==> config.mk <==
export PLATFORM = asap7
export DESIGN_NAME = sys_clk_div_ds_multi
export DESIGN_NICKNAME = d
export VERILOG_FILES = /design/src/rtl/sys_clk_div_ds_multi.sv
export SDC_FILE = /design/constraint.sdc
export NUM_CORES = 1
export LEC_CHECK = 0
export ABC_AREA = 1
export BUFFER_PORTS_ARGS = -buffer_cell BUFx2_ASAP7_75t_R
export CORE_AREA = 1 1 14 19.3
export CORNER = WC
export DETAILED_ROUTE_END_ITERATION = 8
export DIE_AREA = 0 0 15 20.3
export GPL_TIMING_DRIVEN = 0
export SYNTH_ARGS = -nofsm -noshare
export SYNTH_HDL_FRONTEND = slang
export SYNTH_SLANG_ARGS = --single-unit
==> constraint.sdc <==
# times in ps, capacitances in fF
create_clock -name sys_clk -period 450 [get_ports sys_clk]
set_input_delay 22.5 -clock sys_clk [delete_from_list [all_inputs] [get_ports sys_clk]]
set_output_delay 22.5 -clock sys_clk [all_outputs]
set_load 2 [all_outputs]
==> src/rtl/sys_clk_div_ds_multi.sv <==
// Multi-channel differential clock source for simulation benches.
// Each channel divides sys_clk by a programmable half-period and can be started,
// stopped or re-ratioed at run time without glitches. Requests arrive through a
// valid/ready port and are held in a per-channel shadow until a safe apply point.
//
// Ports:
//   sys_clk    free-running source clock, rising edge
//   sys_rst    synchronous active-high reset
//   cfg_valid  config request valid
//   cfg_ready  request can be accepted (target channel has no pending shadow)
//   cfg_ch     target channel; values >= NUM_CH are accepted and dropped
//   cfg_half   new half-period in sys_clk cycles (0 behaves as 1)
//   cfg_en     1 = run channel, 0 = stop channel
//   clk_p      generated clocks, true polarity
//   clk_n      complement of clk_p
//   ch_active  channel running or waiting on its start stagger
module sys_clk_div_ds_multi #(
  parameter int unsigned NUM_CH       = 2,
  parameter int unsigned CH_W         = 1,
  parameter int unsigned HALF_W       = 8,
  parameter int unsigned DEFAULT_HALF = 4,
  parameter int unsigned STAGGER      = 0
) (
  input  logic              sys_clk,
  input  logic              sys_rst,
  input  logic              cfg_valid,
  output logic              cfg_ready,
  input  logic [CH_W-1:0]   cfg_ch,
  input  logic [HALF_W-1:0] cfg_half,
  input  logic              cfg_en,
  output logic [NUM_CH-1:0] clk_p,
  output logic [NUM_CH-1:0] clk_n,
  output logic [NUM_CH-1:0] ch_active
);

  typedef enum logic [1:0] {StIdle, StStart, StHigh, StLow} state_e;

  localparam int unsigned StagMax = (NUM_CH - 1) * STAGGER;
  localparam int unsigned StagW   = (StagMax < 2) ? 1 : $clog2(StagMax + 1);
  localparam logic [HALF_W-1:0] DefHalf =
      (DEFAULT_HALF == 0) ? HALF_W'(1) : HALF_W'(DEFAULT_HALF);

  logic [NUM_CH-1:0]    pend;
  logic [2**CH_W-1:0]   pend_ext;
  logic [HALF_W-1:0]    cfg_half_clamp;

  // Out-of-range channels read as "not pending", so they are always accepted.
  always_comb begin
    pend_ext               = '0;
    pend_ext[NUM_CH-1:0]   = pend;
  end

  assign cfg_ready      = ~pend_ext[cfg_ch];
  assign cfg_half_clamp = (cfg_half == '0) ? HALF_W'(1) : cfg_half;
  assign clk_n          = ~clk_p;

  for (genvar i = 0; i < NUM_CH; i++) begin : g_ch
    localparam logic [StagW-1:0] StagLoad = StagW'(i * STAGGER);

    state_e            state_q, state_d;
    logic [HALF_W-1:0] cnt_q, cnt_d;
    logic [HALF_W-1:0] half_q, half_d;
    logic [HALF_W-1:0] sh_half_q, sh_half_d;
    logic              sh_en_q, sh_en_d;
    logic              pend_q, pend_d;
    logic              clk_q, clk_d;
    logic [StagW-1:0]  stag_q, stag_d;
    logic              acc;

    assign acc = cfg_valid && cfg_ready && (cfg_ch == CH_W'(i));

    always_comb begin
      state_d   = state_q;
      cnt_d     = cnt_q;
      half_d    = half_q;
      sh_half_d = sh_half_q;
      sh_en_d   = sh_en_q;
      pend_d    = pend_q;
      clk_d     = clk_q;
      stag_d    = stag_q;

      unique case (state_q)
        StIdle: begin
          if (pend_q) begin
            pend_d = 1'b0;
            half_d = sh_half_q;
            if (sh_en_q) begin
              state_d = StStart;
              stag_d  = StagLoad;
            end
          end
        end
        StStart: begin
          if (stag_q == '0) begin
            clk_d   = 1'b1;
            state_d = StHigh;
            cnt_d   = half_q - HALF_W'(1);
          end else begin
            stag_d = stag_q - StagW'(1);
          end
        end
        StHigh: begin
          if (cnt_q == '0) begin
            // Falling edge is the only point where a ratio change may land.
            clk_d = 1'b0;
            if (pend_q) begin
              pend_d = 1'b0;
              half_d = sh_half_q;
              if (!sh_en_q) begin
                state_d = StIdle;
              end else begin
                state_d = StLow;
                cnt_d   = sh_half_q - HALF_W'(1);
              end
            end else begin
              state_d = StLow;
              cnt_d   = half_q - HALF_W'(1);
            end
          end else begin
            cnt_d = cnt_q - HALF_W'(1);
          end
        end
        StLow: begin
          // Output is already low, so a stop can land immediately; a ratio
          // change waits for the next fall.
          if (pend_q && !sh_en_q) begin
            pend_d  = 1'b0;
            half_d  = sh_half_q;
            state_d = StIdle;
          end else if (cnt_q == '0) begin
            clk_d   = 1'b1;
            state_d = StHigh;
            cnt_d   = half_q - HALF_W'(1);
          end else begin
            cnt_d = cnt_q - HALF_W'(1);
          end
        end
        default: state_d = StIdle;
      endcase

      // Acceptance implies pend_q == 0, so it never collides with an apply.
      if (acc) begin
        sh_half_d = cfg_half_clamp;
        sh_en_d   = cfg_en;
        pend_d    = 1'b1;
      end
    end

    always_ff @(posedge sys_clk) begin
      if (sys_rst) begin
        state_q   <= StIdle;
        cnt_q     <= '0;
        half_q    <= DefHalf;
        sh_half_q <= DefHalf;
        sh_en_q   <= 1'b0;
        pend_q    <= 1'b0;
        clk_q     <= 1'b0;
        stag_q    <= '0;
      end else begin
        state_q   <= state_d;
        cnt_q     <= cnt_d;
        half_q    <= half_d;
        sh_half_q <= sh_half_d;
        sh_en_q   <= sh_en_d;
        pend_q    <= pend_d;
        clk_q     <= clk_d;
        stag_q    <= stag_d;
      end
    end

    assign pend[i]      = pend_q;
    assign clk_p[i]     = clk_q;
    assign ch_active[i] = (state_q != StIdle);
  end

endmodule

# Word level (Yosys, flattened, before mapping)
# Index checks and enable logic that the tools add are counted.
word_totals:
  reg_bits: 60
  wordCells: 157
op_classes:
  addsub: 8
  order_cmp: 1
  n_eq_ne: 28
  n_mux: 67
  bitwise_logic: 3
  reduce_logical: 34
ops:
  columns: ["cell", "count"]
  rows:
  - ["2-to-1 mux 8 bit", 19]
  - ["one-hot mux 8 bit (3 select lines)", 4]
  - ["subtractor 8 x 1 -> 8 bit, second input constant", 6]
  - ["2-to-1 mux 2 bit", 16]
  - ["!= test 2 bit, second input constant", 14]
  - ["logical NOT 8 bit", 3]
  - ["2-to-1 mux 1 bit", 20]
  - ["AND reduction 5 bit", 4]
  - ["!= test 3 bit, second input constant", 6]
  - ["AND reduction 3 bit", 6]
  - ["one-hot mux 2 bit (4 select lines)", 2]
  - ["one-hot mux 1 bit (3 select lines)", 4]
  - ["nonzero test 3 bit", 4]
  - ["equality test 2 bit, second input constant", 4]
  - ["!= test 4 bit, second input constant", 2]
  - ["AND reduction 4 bit", 2]
  - ["nonzero test 2 bit", 4]
  - ["nonzero test 4 bit", 2]
  - ["logical AND 1 bit", 5]
  - ["equality test 2 x 1 -> 1 bit, second input constant", 2]
  - ["logical NOT 2 bit", 2]
  - ["one-hot mux 1 bit (2 select lines)", 2]
  - ["logical NOT 1 bit", 2]
  - ["< comparator 1 x 2 -> 1 bit, second input constant", 1]
  - ["other kinds (3)", 5]

# Longest topological paths before layout
# Gate-level depths: netlist of the first run.
depth:
  ltp_word: 7
  ltp_mapped: 11

# Worst setup path after synthesis of the first run
# OpenSTA, ideal clock, no wires.
synth_timing:
  path_type: "reg2reg"
  start: "reg g_ch[1].cnt_q[2]"
  end: "reg g_ch[1].cnt_q[0]"
  setup_time_ps: 28.2
  arrival_time_ps: 396.1
  setup_slack_ps: 25.7
  path_stages_with_launch: 9
  synth_period_minus_slack_ps: 424.3
  cell_sequence: "DFFHQNx1 NAND2x1 NOR2x1 NAND2x2 NOR2x2 INVx1 OA21x2 OA21x2 OA21x2"
synth_via:
  elab_chain_len: 4
  elab_cells_between_ends: 7
synth_rtl:
  columns: ["element", "line", "rtl"]
  rows:
  - ["start, declared", "61", "logic [HALF_W-1:0] cnt_q, cnt_d;"]
  - ["start signal, assigned", "161", "cnt_q <= cnt_d;"]
  - ["logical NOT 8 bit (*)", "103, 130", null]
  - ["2-to-1 mux 8 bit", "130", "end else if (cnt_q == '0) begin"]
  - ["2-to-1 mux 8 bit", "126", "if (pend_q && !sh_en_q) begin"]
  - ["one-hot mux 8 bit (3 select lines)", "82", "unique case (state_q)"]
# Mark *: on every way between the ends. The rest lies on a longest branch, timed or not. The select of a mux whose other input is x is not followed.
# A chain may end at the register's enable or synchronous reset.

# Final worst setup path of the first run
layout_timing:
  start: "reg g_ch[0].cnt_q[0]"
  end: "reg g_ch[0].cnt_q[0]"
layout_via:
  elab_chain_len: 4
  elab_cells_between_ends: 8
layout_rtl:
  columns: ["element", "line"]
  rows:
  - ["start, declared", "61"]
  - ["start signal, assigned", "161"]
  - ["subtractor 8 x 1 -> 8 bit / logical NOT 8 bit (equally long branches)", null]
  - ["2-to-1 mux 8 bit", "130"]
  - ["2-to-1 mux 8 bit", "126"]
  - ["one-hot mux 8 bit (3 select lines)", "82"]
# Parallel ways exist; a longest one is shown, timed or not. The select of a mux whose other input is x is not followed.

==> out/qor.csv, run 1 <==
stage,metric,value,unit
status,outcome,"complete, no violations",
floorplan,std_cell_rows,67,
route,firstDrtPassIters,4,
critical_path,path_cells,AND2x2 -> AND2x4 -> NAND2x1 -> BUFx6f -> NAND2x1 -> AND2x4 -> BUFx4f -> AO21x1 -> AOI21x1,
floorplan,core,234,sq um
synthesis,synth-xor-area-share,6.10,%
route,route.top_layer_used,M5,
layout,final_layout_size_suffix_gt1_share,36.4,%
clocking,clk_path_buf_depth,2,
sta,slew_viol_final,0,
layout,diodes,0,
critical_path,crit_slowest_cell,DFFHQNx1,
synthesis,ys_ff_latch,58,
layout,area_delta_synth_final,14.3,%
global_routing,grt_max_degree,11,
place,dp_hpwl,943,microns
route,antenna_left,0,
floorplan,dieArea,305,sq um
route,vias,4051,
route,drc_errors,0,
synthesis,synth_cell_types,33,
route,wl_m2,454,microns
clocking,clock_latency,90,ps
synthesis,synth_nets,501,
clocking,h-tree-depth,3,
sta,finalCritPeriodShare,97.1,%
critical_path,critical_path.max_stage_delay,101,ps
hold_path,hold_class,in -> reg,
flow_run,drv_cap,0,
synthesis,netlist_instances,488,
synthesis,mappedNetlistArea,57.8,sq um
synthesis,seq_area_frac_synth,29.2,%
floorplan,die_h,20.3,microns
sta,whs,6.60,ps
critical_path,worstPathArrival,509,ps
critical_path,worst_setup_path_start_kind,flip-flop,
route,drt_wl_total,1200,microns
sta,final.setup_skew,5.12,ps
synthesis,synth_ff_type,DFFHQNx1,
critical_path,crit_type,reg -> reg,
sta,setup_violations,0,
layout,final_net_count,553,
layout,final_cells,675,
layout,layout_common_cells,"AO21x1 (65), BUFx2 (60), DFFHQNx1 (58)",
pwr,p_per_area,10100,nW/um^2
route,vias_per_cell,6.00,
synthesis,async_flop_share,0,%
clocking,cts-root-buf,BUFx4,
sta,hold_viol,0,
route,wl_per_cell,1.77,microns
route,drt_iter0_markers,47,
clocking,cts_buffers,9,
synthesis,synthSimpleGateAreaFrac,22.1,%
place,place_inst,640,
floorplan,ios,20,
route,m4WireLength,46,microns
route,wl_m3,669,microns
sta,min_period,437,ps
place,io_buffers,18,
layout,final_common_cell,AO21x1,
place,gp_congestion,0.536,
global_routing,overflow,0,
floorplan,die_w,15,microns
pwr,leakagePower,0.777,uW
synthesis,synth_compound_area_share,33.9,%
critical_path,crit_required,522,ps
pwr,ir_worst_vdd,1770,uV
critical_path,path_max_fanout,10,
synthesis,avgSynthCellArea,0.118,sq um
sta,slew_headroom,64.0,%
floorplan,start_util,24.7,%
global_routing,grt_pass1_vias,3966,
sta,max_freq,2.29,GHz
clocking,clk_pin_slew,29,ps
clocking,cts_tree,done,
global_routing,grt_pass1_wl,1940,microns
global_routing,grt.total_usage,5.04,%
synthesis,synth_fa_ha_area_share,0,%
synthesis,yosysWarningCount,1,
synthesis,synth_comb_area_leader,compound AO/OA/AOI/OAI gates,
clocking,cts.sinks,58,
sta,worst_pin_slew,115,ps
critical_path,cp-end-kind,flip-flop,
## sequential cells by signal (all words and copies together), names as in the netlist
name / cells
g_ch.pend_q: 2
g_ch.sh_half_q: 16
g_ch.sh_en_q: 2
g_ch.state_q: 4
g_ch.clk_q: 2
g_ch.cnt_q: 16
g_ch.half_q: 16
## stage by stage
stage | total power (uW) | utilization [%] | setup TNS (ps) | setup WS, ps | instance area, sq um
6_report | 667 | 28.2 | 0 | 12.9 | 66.1
5_1_grt | 695 | 28.2 | -1.48 | -0.973 | 66.1
4_1_cts | 667 | 28.1 | 0 | 11.0 | 65.8
3_5_place_dp | 581 | 26.9 | -122 | -28.1 | 63.0
3_3_place_gp | 581 | 26.9 | -130 | -28.6 | 63.0
2_1_floorplan | 535 | - | 0 | 25.7 | 57.8
## area by class of cell
cell class / instances / area [sq um]
clock buffers: 12 / 1.31
inverters: 57 / 2.68
flip-flops and latches: 58 / 16.9
repair buffers: 41 / 2.99
fillers: 1151 / 168
well taps: 134 / 3.91
plain buffers: 27 / 2.36
multi-input cells: 346 / 35.9
## synth_stat cells, types with 2 or more instances
master,count,area [sq um]
AND2x2,27,2.36
AND2x4,2,0.292
AND3x1,11,0.962
AND4x1,3,0.306
AO21x1,65,5.69
AOI21x1,48,5.60
BUFx2,18,1.31
BUFx3,2,0.175
BUFx4f,4,0.467
BUFx6f,2,0.292
DFFHQNx1,58,16.9
INVx1,52,2.27
INVx2,2,0.117
INVx4,2,0.175
NAND2x1,38,3.32
NAND2x2,2,0.292
NAND3x1,4,0.642
NOR2x1,39,3.41
NOR2x2,4,0.583
NOR3x1,2,0.321
OA211x2,6,0.700
OA21x2,46,4.69
OAI21x1,20,2.33
OR3x1,2,0.175
XNOR2x2,6,0.962
XOR2x2,16,2.57
## repair_timing
action                                  in CTS  in global routing
hold endpoints to repair                    17                  1
setup buffers                                4                  2
resized for setup                            1                  2
endpoints found under the setup margin      12                  9
hold buffers                                16                  1
pin swaps                                    1                  0
## power by group
group / internal (uW) / switching [uW] / total, uW
clock: 40.1 / 41.2 / 81.3
combinational: 183 / 209 / 393
sequential: 167 / 25.0 / 193
## cell families after synthesis
family / count (synthesis)
flops: 58
compound gates: 189
xor+xnor: 22
buf+inv: 84
simple gates: 135
## critical path, delay by kind of cell, from the launching register on
family	cells	cell delay [ps]
buffers and inverters	2	76
AO/OA/AOI/OAI	2	61
AND/OR/NAND/NOR	5	177
flip-flops	1	101
## path summary, 6_finish.rpt
path / start / to / slack [ps] / depth (start not counted)
hold reg to reg: g_ch[1].half_q[4] / g_ch[1].half_q[4] / 83 / 1
setup reg to reg: g_ch[0].cnt_q[0] / g_ch[0].cnt_q[0] / 13 / 9
setup / recovery: g_ch[0].cnt_q[0] / g_ch[0].cnt_q[0] / 13 / 9
hold / removal: sys_rst / g_ch[0].cnt_q[6] / 7 / 4
## metal layers
| metal | track usage, % | vias to the layer above |
|---|---|---|
| M2 | 10.0 | 2228 |
| M1 | - | 1709 |
| M3 | 11.5 | 86 |
| M4 | 1.26 | 28 |
| M7 | 0 | - |
| M5 | 1.49 | 0 |
| M6 | 0 | 0 |
Power figures use the tool's default switching activity.
==> run 2: changes to the inputs <==
--- a/config.mk
+++ b/config.mk
@@ -5,12 +5,14 @@
 export SDC_FILE = /design/constraint.sdc
 export NUM_CORES = 1
 export LEC_CHECK = 0
-export ABC_AREA = 1
+export ABC_AREA = 0
 export BUFFER_PORTS_ARGS = -buffer_cell BUFx2_ASAP7_75t_R
-export CORE_AREA = 1 1 14 19.3
+export CAP_MARGIN = 40
+export CORE_AREA = 1 1 14.2 19.6
 export CORNER = WC
+export CTS_BUF_LIST = BUFx2_ASAP7_75t_R
 export DETAILED_ROUTE_END_ITERATION = 8
-export DIE_AREA = 0 0 15 20.3
+export DIE_AREA = 0 0 15.2 20.6
 export GPL_TIMING_DRIVEN = 0
 export SYNTH_ARGS = -nofsm -noshare
 export SYNTH_HDL_FRONTEND = slang
==> out/qor.csv, run 2 <==
stage,metric,value,unit
status,outcome,"complete, no violations",
layout,layout_common_cells,"BUFx2 (116), DFFHQNx1 (58), OA211x2 (52)",
global_routing,grt_pass1_wl,2030,microns
global_routing,grt_max_degree,11,
place,post-place-ws,-34.7,ps
pwr,ir_worst_vdd,1560,uV
synthesis,synth_nets,499,
sta,hold_viol,0,
floorplan,ios,20,
route,m4WireLength,49,microns
layout,area_delta_synth_final,16.2,%
sta,slew_viol_final,0,
sta,worst_pin_slew,119,ps
layout,final_common_cell,BUFx2,
synthesis,yosysMostFrequentCell,DFFHQNx1,
synthesis,netlist_instances,486,
hold_path,hold_class,in -> reg,
synthesis,synth_top_cell_area_share,28.3,%
critical_path,cp_common_cell,BUFx6f,
synthesis,seq_area_frac_synth,28.3,%
critical_path,critPathTopFamily,simple AND/OR/NAND/NOR gates,
floorplan,dieArea,313,sq um
global_routing,grt.total_usage,5.12,%
floorplan,core,241,sq um
clocking,cts-root-buf,BUFx2,
floorplan,start_util,24.8,%
critical_path,path_cells,BUFx6f -> AND4x2 -> AOI211x1 -> OR3x2 -> BUFx6f -> NAND2x1 -> OA211x2 -> BUFx3,
synthesis,yosys.area.top_type,DFFHQNx1,
route,drc_errors,0,
synthesis,yosysWarningCount,1,
global_routing,overflow,0,
clocking,clk_pin_slew,53,ps
clocking,h-tree-depth,3,
synthesis,netlist_top_cells_count,"DFFHQNx1 (58), BUFx2 (53), OA211x2 (52), INVx1 (41), NAND2x1 (37)",
route,antenna_left,0,
floorplan,die_h,20.6,microns
sta,max_freq,2.24,GHz
synthesis,synth_cell_types,40,
critical_path,path_max_fanout,5,
critical_path,crit_required,529,ps
pwr,p_per_area,7250,nW/um^2
synthesis,ys_ff_latch,58,
layout,fillCellCount,1117,
layout,reg_top3,"g_ch.cnt_q (16), g_ch.half_q (16), g_ch.sh_half_q (16)",
critical_path,path_buf_inv,3,
route,vias_per_cell,6.29,
clocking,cts_tree,done,
sta,worst_slack,3.27,ps
critical_path,cp-end-kind,flip-flop,
global_routing,grt_pass1_vias,3992,
sta,min_period,447,ps
layout,final_layout_size_suffix_gt1_share,52.6,%
critical_path,crit_slowest_cell,DFFHQNx1,
route,vias,4372,
clocking,clock_latency,98,ps
route,drt_iter0_markers,40,
floorplan,std_cell_rows,68,
critical_path,crit_type,reg -> reg,
synthesis,netlist_top_cells_area,"DFFHQNx1 (28%), OA211x2 (10%), BUFx2 (6.5%)",
route,wl_m3,706,microns
route,firstDrtPassIters,4,
layout,diodes,0,
critical_path,critical_path.max_stage_delay,88,ps
clocking,clk_path_buf_depth,2,
sta,whs,16.1,ps
clocking,cts.sinks,58,
place,gp_congestion,0.558,
synthesis,synth_ff_type,DFFHQNx1,
sta,setup_violations,0,
place,io_buffers,19,
critical_path,worstPathArrival,526,ps
synthesis,avgSynthCellArea,0.123,sq um
route,drt_wl_total,1290,microns
sta,rsz0062_at_grt,yes,
layout,final_net_count,567,
route,wl_m2,511,microns
pwr,leakagePower,0.896,uW
floorplan,die_w,15.2,microns
route,wl_per_cell,1.86,microns
clocking,cts_buffers,9,
critical_path,worst_setup_path_start_kind,flip-flop,
sta,finalCritPeriodShare,99.3,%
place,dp_hpwl,951,microns
synthesis,async_flop_share,0,%
sta,slew_headroom,62.7,%
synthesis,mappedNetlistArea,59.7,sq um
sta,final.setup_skew,10.1,ps
flow_run,drv_cap,0,
==> run 2: path summary, 6_finish.rpt <==
| path | endpoint | slack (ps) | from | cells past startpoint |
|---|---|---|---|---|
| hold reg to reg | g_ch[0].cnt_q[5] | 104 | g_ch[0].cnt_q[5] | 1 |
| setup reg to reg | g_ch[1].half_q[5] | 3 | g_ch[1].cnt_q[5] | 8 |
| hold / removal | g_ch[1].sh_half_q[2] | 16 | cfg_half[2] | 4 |
| setup / recovery | g_ch[1].half_q[5] | 3 | g_ch[1].cnt_q[5] | 8 |
==> run 2: report_power, final <==
part | switching, uW | internal, uW
combinational | 131 | 145
sequential | 11.6 | 145
clock | 47.5 | 21.1
total | 191 | 312
==> run 2: metal layers <==
metal,track usage (%),part of all wire [%],up-vias
M1,-,-,1820
M2,10.6,40,2418
M3,11.5,55,119
M4,0.777,3.8,15
M5,1.77,1.9,0
M6,0,0,0
M7,0,0,-
==> run 2: layout make-up <==
class	count	area, sq um	share of cell area (%)
inverters	42	1.90	2.73
multi-input cells	319	35.7	51.4
clock buffers	10	0.729	1.05
well taps	136	3.97	5.72
clock inverters	6	0.408	0.588
repair buffers	61	4.77	6.87
plain buffers	63	5.03	7.25
flip-flops and latches	58	16.9	24.4
==> run 2: logic make-up after synthesis <==
| kind of cell | Yosys count | synth area share, % |
|---|---|---|
| compound gates | 145 | 28.8 |
| xor+xnor | 28 | 7.52 |
| buf+inv | 109 | 12.0 |
| flops | 58 | 28.3 |
| simple gates | 146 | 23.4 |
==> run 2: repair_timing <==
item / 4_1_cts / 5_1_grt
gates resized for setup: 2 / 9
setup endpoints to repair: 23 / 14
pin swaps: 4 / 9
hold buffers: 12 / 1
hold endpoints to repair: 12 / 1
gates cloned: 1 / 0
setup buffers: 17 / 11
==> run 2: worst min-delay path, stage by stage <==
cell and delay [ps]:
BUFx2 23, BUFx2 31, OR2x2 35, AO21x1 30
==> run 2: stage by stage <==
step	total power, uW	setup TNS, ps	utilization, %	cells	cell area, sq um
4_1_cts	497	0	28.5	687	68.6
3_5_place_dp	412	-459	27.0	641	65.1
3_3_place_gp	412	-453	27.0	641	65.1
2_1_floorplan	379	-16.4	-	486	59.7
6_report	503	0	28.8	695	69.4
5_1_grt	522	-22.7	28.8	695	69.4
==> run 3: changes to the inputs <==
==> config.mk (replaced) <==
export PLATFORM = asap7
export DESIGN_NAME = sys_clk_div_ds_multi
export DESIGN_NICKNAME = d
export VERILOG_FILES = /design/src/rtl/sys_clk_div_ds_multi.sv
export SDC_FILE = /design/constraint.sdc
export NUM_CORES = 1
export LEC_CHECK = 0
export ABC_AREA = 1
export CAP_MARGIN = 40
export CORE_AREA = 1 1 14 19.3
export CORNER = WC
export CTS_BUF_LIST = BUFx2_ASAP7_75t_R
export DETAILED_ROUTE_END_ITERATION = 8
export DIE_AREA = 0 0 15 20.3
export DONT_BUFFER_PORTS = 1
export GPL_TIMING_DRIVEN = 0
export SYNTH_ARGS = -nofsm -noshare
export SYNTH_HDL_FRONTEND = slang
export SYNTH_SLANG_ARGS = --single-unit
==> out/qor.csv, run 3 (same netlist as run 1, synthesis figures left out) <==
stage,metric,value,unit
route,firstDrtPassIters,3,
route,drt_iter0_markers,52,
pwr,p_per_area,9850,nW/um^2
sta,max_freq,2.31,GHz
sta,finalCritPeriodShare,96.0,%
route,antenna_left,0,
pwr,p_int,375,uW
layout,layout_common_cells,"BUFx2 (73), AO21x1 (65), DFFHQNx1 (58)",
critical_path,path_max_fanout,10,
sta,slew_headroom,63.9,%
route,vias,4113,
sta,worst_pin_slew,116,ps
global_routing,grt_max_degree,11,
floorplan,core,234,sq um
critical_path,crit_type,reg -> reg,
layout,diodes,0,
place,dp_hpwl,946,microns
layout,final_common_cell,BUFx2,
floorplan,ios,20,
place,gp_congestion,0.533,
critical_path,crit_slowest_cell,DFFHQNx1,
global_routing,grt_pass1_wl,1950,microns
global_routing,overflow,0,
route,drc_errors,0,
clocking,clk_path_buf_depth,2,
clocking,cts-root-buf,BUFx2,
sta,min_period,432,ps
place,io_buffers,0,
pwr,p_comb_share,60.9,%
sta,hold_viol,0,
pwr,leakagePower,0.786,uW
critical_path,critical_path.max_stage_delay,104,ps
hold_path,hold_class,in -> reg,
route,drt_wl_total,1220,microns
pwr,p_total,655,uW
pwr,ir_worst_vdd,1880,uV
layout,area_delta_synth_final,15.0,%
pwr,p_clk_share,9.9,%
pwr,switchingPower,279,uW
clocking,cts_buffers,9,
clocking,clock_latency,96,ps
sta,rsz0062_at_grt,no,
critical_path,path_cells,AND4x1 -> NAND2x1 -> BUFx6f -> NAND2x1 -> AND2x4 -> INVx1 -> OAI21x1 -> NOR2x1 -> AOI21x1,
route,vias_per_cell,6.00,
critical_path,cp-end-kind,flip-flop,
critical_path,worst_setup_path_start_kind,flip-flop,
pwr,swShare,42.6,%
critical_path,cp_common_cell,NAND2x1,
clocking,cts_tree,done,
layout,final_layout_size_suffix_gt1_share,37.4,%
sta,slew_viol_final,0,
clocking,cts.sinks,58,
layout,final_net_count,559,
clocking,h-tree-depth,3,
critical_path,crit_required,521,ps
sta,final.setup_skew,9.01,ps
pwr,seqPwrFrac,29.1,%
sta,setup_violations,0,
floorplan,die_w,15,microns
clocking,clk_pin_slew,47,ps
floorplan,start_util,24.7,%
floorplan,std_cell_rows,67,
critical_path,worstPathArrival,504,ps
route,wl_per_cell,1.78,microns
flow_run,drv_cap,0,
status,outcome,"complete, no violations",
global_routing,grt.total_usage,5.09,%
floorplan,die_h,20.3,microns
layout,reg_top3,"g_ch.cnt_q (16), g_ch.half_q (16), g_ch.sh_half_q (16)",
sta,fin_setup_tns,0,ps
floorplan,dieArea,305,sq um
global_routing,grt_pass1_vias,3980,
layout,fillCellCount,1129,
## run 3: path summary, 6_finish.rpt
path                            slack [ps]  cells after the start               from                end
worst max-delay path                    18                      9   g_ch[0].cnt_q[6]   g_ch[0].cnt_q[5]
worst min-delay path                    13                      4             cfg_en    g_ch[0].sh_en_q
worst max register to register          18                      9   g_ch[0].cnt_q[6]   g_ch[0].cnt_q[5]
worst min register to register          82                      1  g_ch[1].half_q[4]  g_ch[1].half_q[4]
## run 3: timing repair
| action | 4_1_cts | 5_1_grt |
|---|---|---|
| setup buffers | 8 | 3 |
| hold buffers | 35 | 1 |
| resized for setup | 1 | 3 |
| pin swaps | 1 | 0 |
| endpoints found under the setup margin | 16 | 12 |
| hold endpoints to repair | 26 | 1 |
## run 3: area by class of cell
type / count / area (sq um) / area share [%]
Clock buffer: 11 / 0.802 / 1.21
Timing Repair Buffer: 47 / 3.57 / 5.37
Clock inverter: 5 / 0.292 / 0.439
Multi-Input combinational cell: 346 / 35.9 / 54.0
Buffer: 27 / 2.41 / 3.62
Tap cell: 134 / 3.91 / 5.88
Inverter: 57 / 2.67 / 4.01
Sequential cell: 58 / 16.9 / 25.4
## run 3: layer usage
layer / global-route usage [%] / vias to the layer above / wire length [microns]
M7: 0 / - / 0
M6: 0 / 0 / 0
M5: 1.71 / 0 / 29
M4: 1.17 / 26 / 43
M3: 11.8 / 94 / 680
M2: 9.76 / 2268 / 468
M1: - / 1725 / -
## run 3: power groups by stage
| stage | Combinational, uW | Sequential, uW | Clock [uW] |
|---|---|---|---|
| after global routing | 419 | 193 | 71.2 |
| after detailed placement | 374 | 201 | 0 |
| final | 399 | 191 | 65.0 |
| after CTS | 397 | 192 | 66.9 |
| after floorplan | 338 | 197 | 0 |
| after global placement | 373 | 201 | 0 |
## run 3: per-stage QoR
step	instance area [sq um]	setup WS [ps]	std cells	utilization [%]	hold slack [ps]
after CTS	66.1	6.62	681	28.2	3.22
after global placement	61.7	-25.0	622	26.3	40.3
after floorplan	57.8	25.7	488	-	39.6
after global routing	66.5	1.93	685	28.4	0.823
final	66.5	17.9	685	28.4	13.3
after detailed placement	61.7	-24.3	622	26.3	40.4
## run 3: worst max-delay path: cells and delay by family (launching register included)
kind                   cells  cell delay (ps)
buffers and inverters      2               73
and+or+nand+nor            5              187
DFF                        1              104
AOI/OAI and AO/OA          2               41
